[config.mk]
export PLATFORM = asap7
export DESIGN_NAME = mem_stage_sram_flat
export DESIGN_NICKNAME = d
export VERILOG_FILES = /design/src/rtl/mem_stage_sram_if.sv /design/src/rtl/mem_stage_sram.sv /design/src/flat_wrapper.sv
export SDC_FILE = /design/constraint.sdc
export NUM_CORES = 1
export LEC_CHECK = 0
export ABC_AREA = 1
export BUFFER_PORTS_ARGS = -buffer_cell BUFx2_ASAP7_75t_R
export CORE_AREA = 0.8 0.8 14.8 15
export CORNER = BC
export CTS_BUF_LIST = BUFx4_ASAP7_75t_R BUFx8_ASAP7_75t_R BUFx16f_ASAP7_75t_R
export DETAILED_ROUTE_END_ITERATION = 6
export DIE_AREA = 0 0 15.6 15.8
export PLACE_DENSITY_LB_ADDON = 0.15
export SLEW_MARGIN = 0
export SYNTH_ARGS = -nofsm -noshare
export SYNTH_HDL_FRONTEND = slang
export SYNTH_SLANG_ARGS = --single-unit
[constraint.sdc]
# times in ps, capacitances in fF
create_clock -name clk -period 150 [get_ports clk]
set_input_delay 22.5 -clock clk [delete_from_list [all_inputs] [get_ports clk]]
set_output_delay 22.5 -clock clk [all_outputs]
set_load 1 [all_outputs]
[src/rtl/mem_stage_sram_if.sv]
// mem_stage_sram_if: EXE/MEM inputs, SRAM port, freeze and MEM/WB outputs of the memory stage.
// The master side is the pipeline/SRAM environment and the slave side is the memory stage.
interface mem_stage_sram_if #(
    parameter int BIT_NUMBER = 32,
    parameter int ADDR_W     = 16
) ();
    logic                  wb_en_in;
    logic                  mem_r_en_in;
    logic                  mem_w_en_in;
    logic [BIT_NUMBER-1:0] alu_result_in;
    logic [BIT_NUMBER-1:0] val_rm_in;
    logic [3:0]            dest_in;
    logic [BIT_NUMBER-1:0] sram_rdata;
    logic [ADDR_W-1:0]     sram_addr;
    logic [BIT_NUMBER-1:0] sram_wdata;
    logic                  sram_we;
    logic                  sram_en;
    logic                  freeze;
    logic                  wb_en;
    logic                  mem_r_en;
    logic [BIT_NUMBER-1:0] alu_result;
    logic [BIT_NUMBER-1:0] mem_data;
    logic [3:0]            dest;
    logic                  align_err;

    modport master (
        output wb_en_in, mem_r_en_in, mem_w_en_in, alu_result_in, val_rm_in, dest_in, sram_rdata,
        input  sram_addr, sram_wdata, sram_we, sram_en, freeze,
        input  wb_en, mem_r_en, alu_result, mem_data, dest, align_err
    );

    modport slave (
        input  wb_en_in, mem_r_en_in, mem_w_en_in, alu_result_in, val_rm_in, dest_in, sram_rdata,
        output sram_addr, sram_wdata, sram_we, sram_en, freeze,
        output wb_en, mem_r_en, alu_result, mem_data, dest, align_err
    );
endinterface

[src/rtl/mem_stage_sram.sv]
// mem_stage_sram: ARM pipeline memory stage with fixed-latency SRAM FSM and MEM/WB register.
// Optional misaligned-access detection and store suppression under MEM_ALIGN_CHECK_EN.
module mem_stage_sram #(
    parameter int BIT_NUMBER  = 32,
    parameter int ADDR_W      = 16,
    parameter int BASE_ADDR   = 1024,
    parameter int WAIT_CYCLES = 4
) (
    input logic             clk,
    input logic             rst,
    mem_stage_sram_if.slave bus
);
    typedef enum logic [1:0] {IDLE, BUSY, DONE} state_t;

    state_t                r_state, w_next;
    logic [3:0]            r_cnt;
    logic [BIT_NUMBER-1:0] r_rbuf;
    logic                  r_align_err;
    logic                  r_wb_en, r_mem_r_en;
    logic [BIT_NUMBER-1:0] r_alu_result, r_mem_data;
    logic [3:0]            r_dest;
    logic                  w_req, w_load, w_mis;

    assign w_req  = bus.mem_r_en_in | bus.mem_w_en_in;
    assign w_load = bus.mem_r_en_in & ~bus.mem_w_en_in;
`ifdef MEM_ALIGN_CHECK_EN
    assign w_mis = w_req & (bus.alu_result_in[1:0] != 2'b00);
`else
    assign w_mis = 1'b0;
`endif

    assign bus.sram_addr  = ADDR_W'((bus.alu_result_in - BIT_NUMBER'(BASE_ADDR)) >> 2);
    assign bus.sram_wdata = bus.val_rm_in;
    assign bus.sram_en    = r_state == BUSY;
    assign bus.sram_we    = (r_state == BUSY) & bus.mem_w_en_in & ~w_mis;
    // Gated by rst so the stall drops the moment an access is abandoned.
    assign bus.freeze     = rst & w_req & (r_state != DONE);
    assign bus.align_err  = r_align_err;
    assign bus.wb_en      = r_wb_en;
    assign bus.mem_r_en   = r_mem_r_en;
    assign bus.alu_result = r_alu_result;
    assign bus.mem_data   = r_mem_data;
    assign bus.dest       = r_dest;

    always_comb begin
        w_next = r_state;
        case (r_state)
            IDLE:    w_next = w_req ? BUSY : IDLE;
            BUSY:    w_next = (r_cnt == 4'd0) ? DONE : BUSY;
            default: w_next = IDLE;
        endcase
    end

    always_ff @(posedge clk or negedge rst) begin
        if (!rst) begin
            r_state     <= IDLE;
            r_cnt       <= 4'd0;
            r_rbuf      <= '0;
            r_align_err <= 1'b0;
        end else begin
            r_state <= w_next;
            if (r_state == IDLE && w_req)
                r_cnt <= 4'(WAIT_CYCLES - 1);
            else if (r_state == BUSY && r_cnt != 4'd0)
                r_cnt <= r_cnt - 4'd1;
            if (r_state == BUSY && r_cnt == 4'd0)
                r_rbuf <= w_mis ? '0 : bus.sram_rdata;
            if (w_mis)
                r_align_err <= 1'b1;
        end
    end

    always_ff @(posedge clk or negedge rst) begin
        if (!rst) begin
            r_wb_en      <= 1'b0;
            r_mem_r_en   <= 1'b0;
            r_alu_result <= '0;
            r_mem_data   <= '0;
            r_dest       <= 4'd0;
        end else if (bus.freeze) begin
            r_wb_en    <= 1'b0;
            r_mem_r_en <= 1'b0;
        end else begin
            r_wb_en      <= bus.wb_en_in;
            r_mem_r_en   <= w_load;
            r_alu_result <= bus.alu_result_in;
            r_dest       <= bus.dest_in;
            if (w_load)
                r_mem_data <= r_rbuf;
        end
    end
endmodule

[src/flat_wrapper.sv]
// flat-port wrapper written by rule: the top's interface ports become plain ports
module mem_stage_sram_flat 
#(
    parameter int BIT_NUMBER  = 32,
    parameter int ADDR_W      = 16,
    parameter int BASE_ADDR   = 1024,
    parameter int WAIT_CYCLES = 4
)
  (clk, rst, bus_wb_en_in, bus_mem_r_en_in, bus_mem_w_en_in, bus_alu_result_in, bus_val_rm_in, bus_dest_in, bus_sram_rdata, bus_sram_addr, bus_sram_wdata, bus_sram_we, bus_sram_en, bus_freeze, bus_wb_en, bus_mem_r_en, bus_alu_result, bus_mem_data, bus_dest, bus_align_err);
  mem_stage_sram_if #(.BIT_NUMBER(BIT_NUMBER), .ADDR_W(ADDR_W)) bus_i ();
  input logic clk;
  input logic rst;
  input wire logic [$bits(bus_i.wb_en_in)-1:0] bus_wb_en_in;
  input wire logic [$bits(bus_i.mem_r_en_in)-1:0] bus_mem_r_en_in;
  input wire logic [$bits(bus_i.mem_w_en_in)-1:0] bus_mem_w_en_in;
  input wire logic [$bits(bus_i.alu_result_in)-1:0] bus_alu_result_in;
  input wire logic [$bits(bus_i.val_rm_in)-1:0] bus_val_rm_in;
  input wire logic [$bits(bus_i.dest_in)-1:0] bus_dest_in;
  input wire logic [$bits(bus_i.sram_rdata)-1:0] bus_sram_rdata;
  output wire logic [$bits(bus_i.sram_addr)-1:0] bus_sram_addr;
  output wire logic [$bits(bus_i.sram_wdata)-1:0] bus_sram_wdata;
  output wire logic [$bits(bus_i.sram_we)-1:0] bus_sram_we;
  output wire logic [$bits(bus_i.sram_en)-1:0] bus_sram_en;
  output wire logic [$bits(bus_i.freeze)-1:0] bus_freeze;
  output wire logic [$bits(bus_i.wb_en)-1:0] bus_wb_en;
  output wire logic [$bits(bus_i.mem_r_en)-1:0] bus_mem_r_en;
  output wire logic [$bits(bus_i.alu_result)-1:0] bus_alu_result;
  output wire logic [$bits(bus_i.mem_data)-1:0] bus_mem_data;
  output wire logic [$bits(bus_i.dest)-1:0] bus_dest;
  output wire logic [$bits(bus_i.align_err)-1:0] bus_align_err;
  assign bus_i.wb_en_in = bus_wb_en_in;
  assign bus_i.mem_r_en_in = bus_mem_r_en_in;
  assign bus_i.mem_w_en_in = bus_mem_w_en_in;
  assign bus_i.alu_result_in = bus_alu_result_in;
  assign bus_i.val_rm_in = bus_val_rm_in;
  assign bus_i.dest_in = bus_dest_in;
  assign bus_i.sram_rdata = bus_sram_rdata;
  assign bus_sram_addr = bus_i.sram_addr;
  assign bus_sram_wdata = bus_i.sram_wdata;
  assign bus_sram_we = bus_i.sram_we;
  assign bus_sram_en = bus_i.sram_en;
  assign bus_freeze = bus_i.freeze;
  assign bus_wb_en = bus_i.wb_en;
  assign bus_mem_r_en = bus_i.mem_r_en;
  assign bus_alu_result = bus_i.alu_result;
  assign bus_mem_data = bus_i.mem_data;
  assign bus_dest = bus_i.dest;
  assign bus_align_err = bus_i.align_err;
  mem_stage_sram #(.BIT_NUMBER(BIT_NUMBER), .ADDR_W(ADDR_W), .BASE_ADDR(BASE_ADDR), .WAIT_CYCLES(WAIT_CYCLES)) u_core (.clk(clk), .rst(rst), .bus(bus_i));
endmodule
==> flow_summary.json, run 1 <==
{
  "setup_tns_ps": -1880,
  "grt-busiest-layer": "M2",
  "synth_comb_area_leader": "simple AND/OR/NAND/NOR gates",
  "violations": "setup timing",
  "peakVddDrop_mv": 11.9,
  "worst_slew_pin_slew_ps": 181,
  "cts_buffer_depth": 2,
  "grt_setup_unrepaired": "true",
  "io_pins": 227,
  "dp_cells": 1005,
  "grt_util_m3": 0.202,
  "p_comb_frac": 0.548,
  "drc": 0,
  "setup_ws_ps": -29.4,
  "period_needed_ps": 179,
  "hold_ws_ps": 1.76,
  "tritoncts": "built",
  "final_cell_mix": "BUFx2 (292), NAND2x1 (139), DFFASRHQNx1 (108), TIEHIx1 (108), INVx2 (77)",
  "hpwlAfterDp_um": 1330,
  "fp.dieH_um": 15.8,
  "drt_first_pass_iters": 4,
  "p_clk_frac": 0.116,
  "p_switching_mw": 2.13,
  "die_x_um": 15.6,
  "switching_share": 0.413,
  "hold_violations": 0,
  "synth_area_leaders": "DFFASRHQNx1 (44%), NAND2x1 (17%), NAND3x1 (11%)",
  "numPortBuffers": 161,
  "max_freq_mhz": 5570,
  "grt_use_m2": 0.209,
  "cts_sinks": 108,
  "grt_max_degree": 92,
  "ys_seq_area_frac": 0.444,
  "grt_usage": 0.0960,
  "die_area_sq_um": 246,
  "p_per_area_nw_per_um2": 39000,
  "synthXorXnorAreaFrac": 0.00870,
  "final.period_utilization": 1.20,
  "drtAntennaViolNets": 0,
  "outcome": "complete, but fails checks",
  "coreArea_sq_um": 196,
  "layout_commonest_cell": "BUFx2",
  "clk_transition_reported_paths_ps": 21,
  "netlist_area_sq_um": 92.2,
  "endpoint_kind": "flop",
  "cp.arrival_ps": 216,
  "instances_no_fill": 1194,
  "initialDrtViolationCount": 126,
  "skew_ps": 4.03,
  "num_rows": 52,
  "holdCritPathClass": "in -> async",
  "maxSlewHeadroom": 0.433,
  "finalSetupViolCount": 108,
  "grt_overflow": 0,
  "grt_pass1_vias": 6608,
  "ys_ff_latch": 108,
  "clk_latency_ps": 51,
  "placed_area_sq_um": 113,
  "numCtsBuffers": 9,
  "nets": 1190,
  "cts.htree.levels": 3,
  "synthSimpleGateAreaFrac": 0.354,
  "syn_area_per_cell_sq_um": 0.142,
  "synthAdderAreaFrac": 0,
  "yosysTopAreaCellShare": 0.444,
  "yosysTopAreaCell": "DFFASRHQNx1",
  "start_kind": "flop",
  "p_leak_nw": 73.5,
  "cap_violations": 0,
  "cp_max_fo": 8,
  "internal_power_mw": 3.02,
  "drive_gt1_frac": 0.522,
  "design_area_sq_um": 132,
  "final_util": 0.672,
  "vias_per_cell": 5.60,
  "crit_type": "reg -> reg",
  "vias": 6689,
  "critPathRequiredTime_ps": 186,
  "wire_per_inst_um": 1.58,
  "syn-instance-count": 648,
  "place_congestion": 0.539,
  "p_seq_frac": 0.336,
  "ys_types": 25,
  "routed_wl_um": 1880,
  "grt_pass1_wl_um": 3070,
  "syn_to_final_growth_pct": 43.2,
  "fillCellCount": 1034,
  "yosysWarnings": 1,
  "n_antenna_cell": 0,
  "use_m4": 0.0252,
  "start_util": 0.470,
  "synth-compound-area-share": 0.0628,
  "slew_viol_final": 0,
  "root_buffer": "BUFx4"
}
## synthesized netlist by cell type
library cell	number
AND2x2	2
AND3x1	1
AO21x1	3
AOI211x1	1
AOI21x1	3
BUFx12f	3
BUFx2	58
BUFx3	6
BUFx4f	2
BUFx6f	5
DFFASRHQNx1	108
INVx1	84
INVx2	30
NAND2x1	179
NAND2x2	33
NAND3x1	64
NOR2x1	12
NOR2x2	2
NOR3x1	2
OA21x2	1
OAI21x1	42
TIEHIx1	1
TIELOx1	1
XNOR2x2	1
XOR2x2	4
## what timing repair did
action                                  CTS  global route
hold buffers                            138             0
endpoints found under the hold margin    86             0
setup buffers                            12            22
endpoints found under the setup margin  106           157
gates resized for setup                  58            67
pin swaps                                57            18
gates cloned                              6             0
## sequential cells by signal (all words and copies together) (netlist names)
name and flops:
u_core.bus.dest 4, u_core.bus.mem_r_en 1, u_core.bus.alu_result 32, u_core.r_rbuf 32, u_core.bus.mem_data 32, u_core.r_cnt 4
u_core.bus.wb_en 1, u_core.r_state 2
## worst max-delay path, stage by stage (launching register included)
cell	delay [ps]
DFFASRHQNx1	48
INVx2	10
OAI21x1	13
BUFx3	19
BUFx6f	15
NAND2x2	18
BUFx6f	24
NAND2x2	7
NAND2x1	8
## power groups by stage
stage               sequential, mW  combinational, mW  clock, mW
floorplan                     1.72               1.83          0
global placement              1.72               2.40          0
detailed placement            1.73               2.42          0
CTS                           1.70               2.70      0.607
global route                  1.75               2.96      0.640
finish                        1.73               2.82      0.597
## per-stage QoR
stage / worst slack [ps] / power (mW)
2_1_floorplan: -15.0 / 3.55
3_5_place_dp: -12.7 / 4.15
5_1_grt: -33.6 / 5.35
6_report: -29.4 / 5.15
3_3_place_gp: -11.2 / 4.12
4_1_cts: -26.9 / 5.00
## final timing paths
check,start,end,slack [ps],cells after the start
max in group asynchronous,rst,u_core.r_cnt[1],51,4
worst max register to register,u_core.r_state[0],u_core.bus.mem_data[24],-29,8
worst min-delay path,rst,u_core.bus.mem_data[4],2,3
worst max-delay path,u_core.r_state[0],u_core.bus.mem_data[24],-29,8
worst min register to register,u_core.bus.mem_data[5],u_core.bus.mem_data[5],47,3
min in group clk,bus_alu_result_in[22],u_core.bus.alu_result[22],3,5
## final cells by class
class	count	area [sq um]	area share
multi-input combinational	350	41.6	0.315
clock inverter	3	0.233	0.00177
clock buffer	13	1.47	0.0112
inverter	114	6.09	0.0462
timing repair buffer	393	33.9	0.256
tap	104	3.03	0.0230
sequential	108	40.9	0.310
tie	109	4.77	0.0361
## cells by family after synthesis
logic type,Yosys count
AO/OA/AOI/OAI,50
XOR/XNOR,5
other,2
AND/OR/NAND/NOR,295
buffers and inverters,188
flip-flops,108
## routing by layer
layer / up-vias / wire, um / part of all wire
M7: - / 0 / 0
M3: 342 / 936 / 0.50
M2: 3563 / 675 / 0.36
M1: 2640 / - / -
M5: 16 / 92 / 0.049
M4: 128 / 175 / 0.093
M6: 0 / 5 / 0.0027
Note: power is estimated with default switching activity, not from simulation.
==> run 2, diff against run 1 <==
--- a/config.mk
+++ b/config.mk
@@ -13,7 +13,7 @@
 export DETAILED_ROUTE_END_ITERATION = 6
 export DIE_AREA = 0 0 15.6 15.8
 export PLACE_DENSITY_LB_ADDON = 0.15
-export SLEW_MARGIN = 0
+export SLEW_MARGIN = 20
 export SYNTH_ARGS = -nofsm -noshare
 export SYNTH_HDL_FRONTEND = slang
 export SYNTH_SLANG_ARGS = --single-unit
==> constraint.sdc (replaced) <==
# times in ps, capacitances in fF
create_clock -name clk -period 150 [get_ports clk]
set_input_delay 22.5 -clock clk [delete_from_list [all_inputs] [get_ports clk]]
set_output_delay 22.5 -clock clk [all_outputs]
set_load 10 [all_outputs]
==> flow_summary.json, run 2 (same netlist as run 1, synthesis figures left out) <==
{
  "internal_power_mw": 3.81,
  "p_leak_nw": 90.1,
  "pre_cts_ws_ps": -10.8,
  "drive_gt1_frac": 0.598,
  "nets": 1258,
  "crit_type": "reg -> out",
  "placed_area_sq_um": 113,
  "period_needed_ps": 185,
  "final_cell_mix": "BUFx2 (221), NAND2x1 (125), BUFx3 (114)",
  "vias": 7137,
  "fp.dieH_um": 15.8,
  "cts.htree.levels": 3,
  "drtAntennaViolNets": 0,
  "design_area_sq_um": 149,
  "start_util": 0.470,
  "multi_input_area_sq_um": 45.7,
  "setup_tns_ps": -2291,
  "wire_per_inst_um": 1.71,
  "holdCritPathClass": "in -> reg",
  "violations": "setup timing",
  "cp_max_fo": 3,
  "critPathRequiredTime_ps": 128,
  "grt-busiest-layer": "M2",
  "hold_path_depth": 5,
  "die_area_sq_um": 246,
  "cts_sinks": 108,
  "p_comb_frac": 0.678,
  "root_buffer": "BUFx4",
  "initialDrtViolationCount": 138,
  "hold_ws_ps": 1.81,
  "final_util": 0.759,
  "die_x_um": 15.6,
  "final.period_utilization": 1.23,
  "start_kind": "flop",
  "outcome": "complete, but fails checks",
  "worst_slew_pin_slew_ps": 228,
  "max_freq_mhz": 5400,
  "grt_use_m2": 0.226,
  "layout_commonest_cell": "BUFx2",
  "hold_violations": 0,
  "io_pins": 227,
  "fillCellCount": 875,
  "drc": 0,
  "grt_pass1_wl_um": 3310,
  "grt_usage": 0.103,
  "grt_pass1_vias": 6943,
  "vias_per_cell": 5.66,
  "numCtsBuffers": 9,
  "slew_viol_final": 0,
  "peakVddDrop_mv": 12.8,
  "p_per_area_nw_per_um2": 48100,
  "finalSetupViolCount": 107,
  "skew_ps": 4.64,
  "cap_violations": 0,
  "p_clk_frac": 0.079,
  "setup_ws_ps": -35.0,
  "p_switching_mw": 3.35,
  "syn_to_final_growth_pct": 61.6,
  "use_m4": 0.0283,
  "cts_buffer_depth": 2,
  "numPortBuffers": 161,
  "instances_no_fill": 1262,
  "n_antenna_cell": 0,
  "grt_setup_unrepaired": "true",
  "seqCellArea_sq_um": 40.9,
  "finalPower_mw": 7.16,
  "switching_share": 0.468,
  "place_congestion": 0.536,
  "dp_cells": 1002,
  "r2r_cells": 8,
  "maxSlewHeadroom": 0.287,
  "clk_transition_reported_paths_ps": 25,
  "clk_latency_ps": 52,
  "grt_util_m3": 0.219,
  "cp.arrival_ps": 163,
  "hpwlAfterDp_um": 1340,
  "routed_wl_um": 2160,
  "num_rows": 52,
  "grt_max_degree": 109,
  "drt_first_pass_iters": 2,
  "tritoncts": "built",
  "p_seq_frac": 0.243,
  "endpoint_kind": "output pin",
  "coreArea_sq_um": 196,
  "grt_overflow": 0
}
==> run 2: changes by cell type in the layout (fill, tap and decap cells not counted), moves of 25 or more <==
cell     previous run  this run
BUFx6f             26       106
BUFx2             292       221
BUFx3              62       114
NAND3x1            64        39
NAND3x2             0        25
==> run 2: layout make-up <==
type                            instances  share of cell area
Clock buffer                            9             0.00617
Sequential cell                       108               0.275
Multi-Input combinational cell        350               0.307
Inverter                              114              0.0426
Clock inverter                          7             0.00401
Tie cell                              109              0.0320
Tap cell                              104              0.0204
Timing Repair Buffer                  461               0.313
==> run 2: path summary, 6_finish.rpt <==
path	slack [ps]	startpoint	to
min in group asynchronous	4	rst	u_core.bus.alu_result[31]
max	-35	u_core.r_state[1]	bus_sram_we
min reg2reg	48	u_core.r_rbuf[4]	u_core.r_rbuf[4]
max in group asynchronous	70	rst	u_core.bus.alu_result[13]
max reg2reg	-31	u_core.r_state[0]	u_core.bus.mem_data[21]
min	2	bus_alu_result_in[7]	u_core.bus.alu_result[7]
==> run 2: worst max-delay path, cell delays in order, from the launching register on <==
cell and delay, ps:
DFFASRHQNx1 53, BUFx3 21, NAND2x2 8, NOR2x1 10
BUFx6f 17
==> run 2: what timing repair did <==
item / 4_1_cts / 5_1_grt
hold buffers: 136 / 2
pin swaps: 59 / 68
setup buffers: 52 / 49
endpoints found under the setup margin: 175 / 183
endpoints found under the hold margin: 69 / 2
cloned: 9 / 0
resized for setup: 353 / 68
==> run 2: power groups by stage <==
stage / logic [mW] / registers (mW) / clock network (mW)
3_5_place_dp: 3.20 / 1.73 / 0
2_1_floorplan: 2.63 / 1.72 / 0
3_3_place_gp: 3.18 / 1.72 / 0
5_1_grt: 5.01 / 1.76 / 0.600
4_1_cts: 4.30 / 1.74 / 0.571
6_report: 4.85 / 1.74 / 0.564
==> run 2: routing by layer <==
layer  routed length, um  part of all wire  up-vias
M7                     0                 0        -
M6                     2           0.00093        0
M5                    85             0.039       12
M4                   189             0.087      139
M3                  1140              0.53      383
M2                   746              0.35     3851
M1                     -                 -     2752
==> run 3, diff against run 2 <==
--- a/config.mk
+++ b/config.mk
@@ -6,12 +6,12 @@
 export NUM_CORES = 1
 export LEC_CHECK = 0
 export ABC_AREA = 1
-export BUFFER_PORTS_ARGS = -buffer_cell BUFx2_ASAP7_75t_R
-export CORE_AREA = 0.8 0.8 14.8 15
+export CORE_AREA = 0.8 0.8 13.6 13.8
 export CORNER = BC
 export CTS_BUF_LIST = BUFx4_ASAP7_75t_R BUFx8_ASAP7_75t_R BUFx16f_ASAP7_75t_R
 export DETAILED_ROUTE_END_ITERATION = 6
-export DIE_AREA = 0 0 15.6 15.8
+export DIE_AREA = 0 0 14.4 14.6
+export DONT_BUFFER_PORTS = 1
 export PLACE_DENSITY_LB_ADDON = 0.15
 export SLEW_MARGIN = 20
 export SYNTH_ARGS = -nofsm -noshare
==> flow_summary.json, run 3 (same netlist as run 1, synthesis figures left out) <==
{
  "n_antenna_cell": 0,
  "p_per_area_nw_per_um2": 48100,
  "drt_first_pass_iters": 4,
  "p_clk_frac": 0.086,
  "cp_max_fo": 6,
  "r2r_cells": 9,
  "clk_latency_ps": 51,
  "grt_pass1_vias": 6577,
  "num_rows": 48,
  "internal_power_mw": 3.56,
  "hold_violations": 0,
  "layout_commonest_cell": "BUFx2",
  "critPathRequiredTime_ps": 128,
  "cap_violations": 0,
  "drc": 0,
  "syn_to_final_growth_pct": 49.9,
  "clk_transition_reported_paths_ps": 25,
  "holdCritPathClass": "in -> reg",
  "hold_path_depth": 5,
  "grt_use_m2": 0.235,
  "place_congestion": 0.554,
  "endpoint_kind": "output pin",
  "io_pins": 227,
  "routed_wl_um": 2180,
  "p_switching_mw": 3.09,
  "outcome": "complete, but fails checks",
  "numPortBuffers": 0,
  "nets": 1190,
  "cp_slowest_stage_delay_ps": 48,
  "drive_gt1_frac": 0.538,
  "final.period_utilization": 1.24,
  "violations": "setup timing",
  "grt_setup_unrepaired": "true",
  "hpwlAfterDp_um": 1230,
  "crit_type": "reg -> out",
  "setup_ws_ps": -35.4,
  "period_needed_ps": 185,
  "design_area_sq_um": 138,
  "fp.dieH_um": 14.6,
  "switching_share": 0.465,
  "grt_util_m3": 0.273,
  "placed_area_sq_um": 105,
  "seqCellArea_sq_um": 40.9,
  "grt_overflow": 0,
  "final_cell_mix": "BUFx2 (212), NAND2x1 (141), DFFASRHQNx1 (108), TIEHIx1 (108), INVx2 (91)",
  "wire_per_inst_um": 1.84,
  "grt-busiest-layer": "M3",
  "grt_max_degree": 103,
  "die_x_um": 14.4,
  "m3WireLength_um": 1200,
  "start_kind": "flop",
  "pre_cts_ws_ps": -11.8,
  "peakVddDrop_mv": 12.8,
  "grt_usage": 0.120,
  "vias_per_cell": 5.88,
  "critPathSlowestCell": "DFFASRHQNx1",
  "dr_wl_m4_um": 196,
  "multi_input_area_sq_um": 41.8,
  "cts_sinks": 108,
  "drtAntennaViolNets": 0,
  "initialDrtViolationCount": 147,
  "tritoncts": "built",
  "p_leak_nw": 81.2,
  "coreArea_sq_um": 165,
  "max_freq_mhz": 5390,
  "slew_viol_final": 0,
  "cp.arrival_ps": 163,
  "worst_slew_pin_slew_ps": 178,
  "die_area_sq_um": 210,
  "p_seq_frac": 0.262,
  "skew_ps": 3.70,
  "finalSetupViolCount": 110,
  "m2_length_um": 677,
  "fillCellCount": 638,
  "p_comb_frac": 0.652,
  "cts_buffer_depth": 2,
  "maxSlewHeadroom": 0.444,
  "path_cells": "INVx2, OAI21x1, NOR2x2, BUFx24",
  "root_buffer": "BUFx4",
  "cts.htree.levels": 3,
  "vias": 6976,
  "start_util": 0.558,
  "use_m4": 0.0319,
  "numCtsBuffers": 9,
  "grt_pass1_wl_um": 3240
}
run 3: changes by cell type in the layout (fill, tap and decap cells not counted), moves of 4 or more:
cell / delta
BUFx3: -39
INVx3: +4
NAND3x2: -23
NAND2x2: -16
BUFx6f: -19
NAND2x1: +16
BUFx2: -9
BUFx12f: -6
NAND3x1: +23
run 3: final timing paths:
kind / start / to / slack (ps)
worst min-delay path: bus_alu_result_in[30] / u_core.bus.alu_result[30] / 2
worst min register to register: u_core.r_rbuf[18] / u_core.r_rbuf[18] / 48
worst max-delay path: u_core.r_state[0] / bus_freeze / -35
worst max register to register: u_core.r_state[0] / u_core.bus.alu_result[31] / -26
max in group asynchronous: rst / u_core.bus.alu_result[28] / 96
min in group asynchronous: rst / u_core.bus.mem_data[16] / 7
run 3: routing by layer:
| layer | share of wire | vias to the layer above |
|---|---|---|
| M1 | - | 2638 |
| M2 | 0.31 | 3745 |
| M3 | 0.55 | 432 |
| M4 | 0.090 | 143 |
| M5 | 0.048 | 18 |
| M6 | 0.0023 | 0 |
| M7 | 0 | - |
run 3: stage by stage:
step	setup TNS [ps]	hold WS (ps)	total power [mW]	util	std cells
after floorplan	-1106	5.60	4.36	-	755
after global placement	-575	13.5	4.79	0.636	881
after detailed placement	-707	13.6	4.83	0.636	881
after CTS	-1984	-15.0	6.19	0.789	1111
after global routing	-2636	0.538	6.84	0.837	1186
final	-1957	2.28	6.65	0.837	1186
run 3: power groups by stage:
stage / logic (mW) / clock network (mW) / registers [mW]
floorplan: 2.63 / 0 / 1.72
global placement: 3.07 / 0 / 1.72
detailed placement: 3.10 / 0 / 1.73
CTS: 3.91 / 0.574 / 1.71
global route: 4.47 / 0.604 / 1.76
finish: 4.34 / 0.571 / 1.74
run 3: critical path, delay by kind of cell (launching register included):
kind / cells / cell delay, ps
flops: 1 / 48
buf+inv: 2 / 31
compound gates: 1 / 15
simple gates: 1 / 13
run 3: final cells by class:
class / count / share of cell area
multi-input cells: 350 / 0.303
well taps: 96 / 0.0203
clock inverters: 6 / 0.00338
clock buffers: 10 / 0.00791
flip-flops and latches: 108 / 0.296
inverters: 114 / 0.0461
repair buffers: 393 / 0.289
tie cells: 109 / 0.0345
run 3: repair_timing:
item / 4_1_cts / 5_1_grt
setup buffers: 21 / 56
gates cloned: 7 / 1
endpoints found under the setup margin: 165 / 172
hold buffers: 186 / 26
endpoints found under the hold margin: 178 / 13
pin swaps: 23 / 27
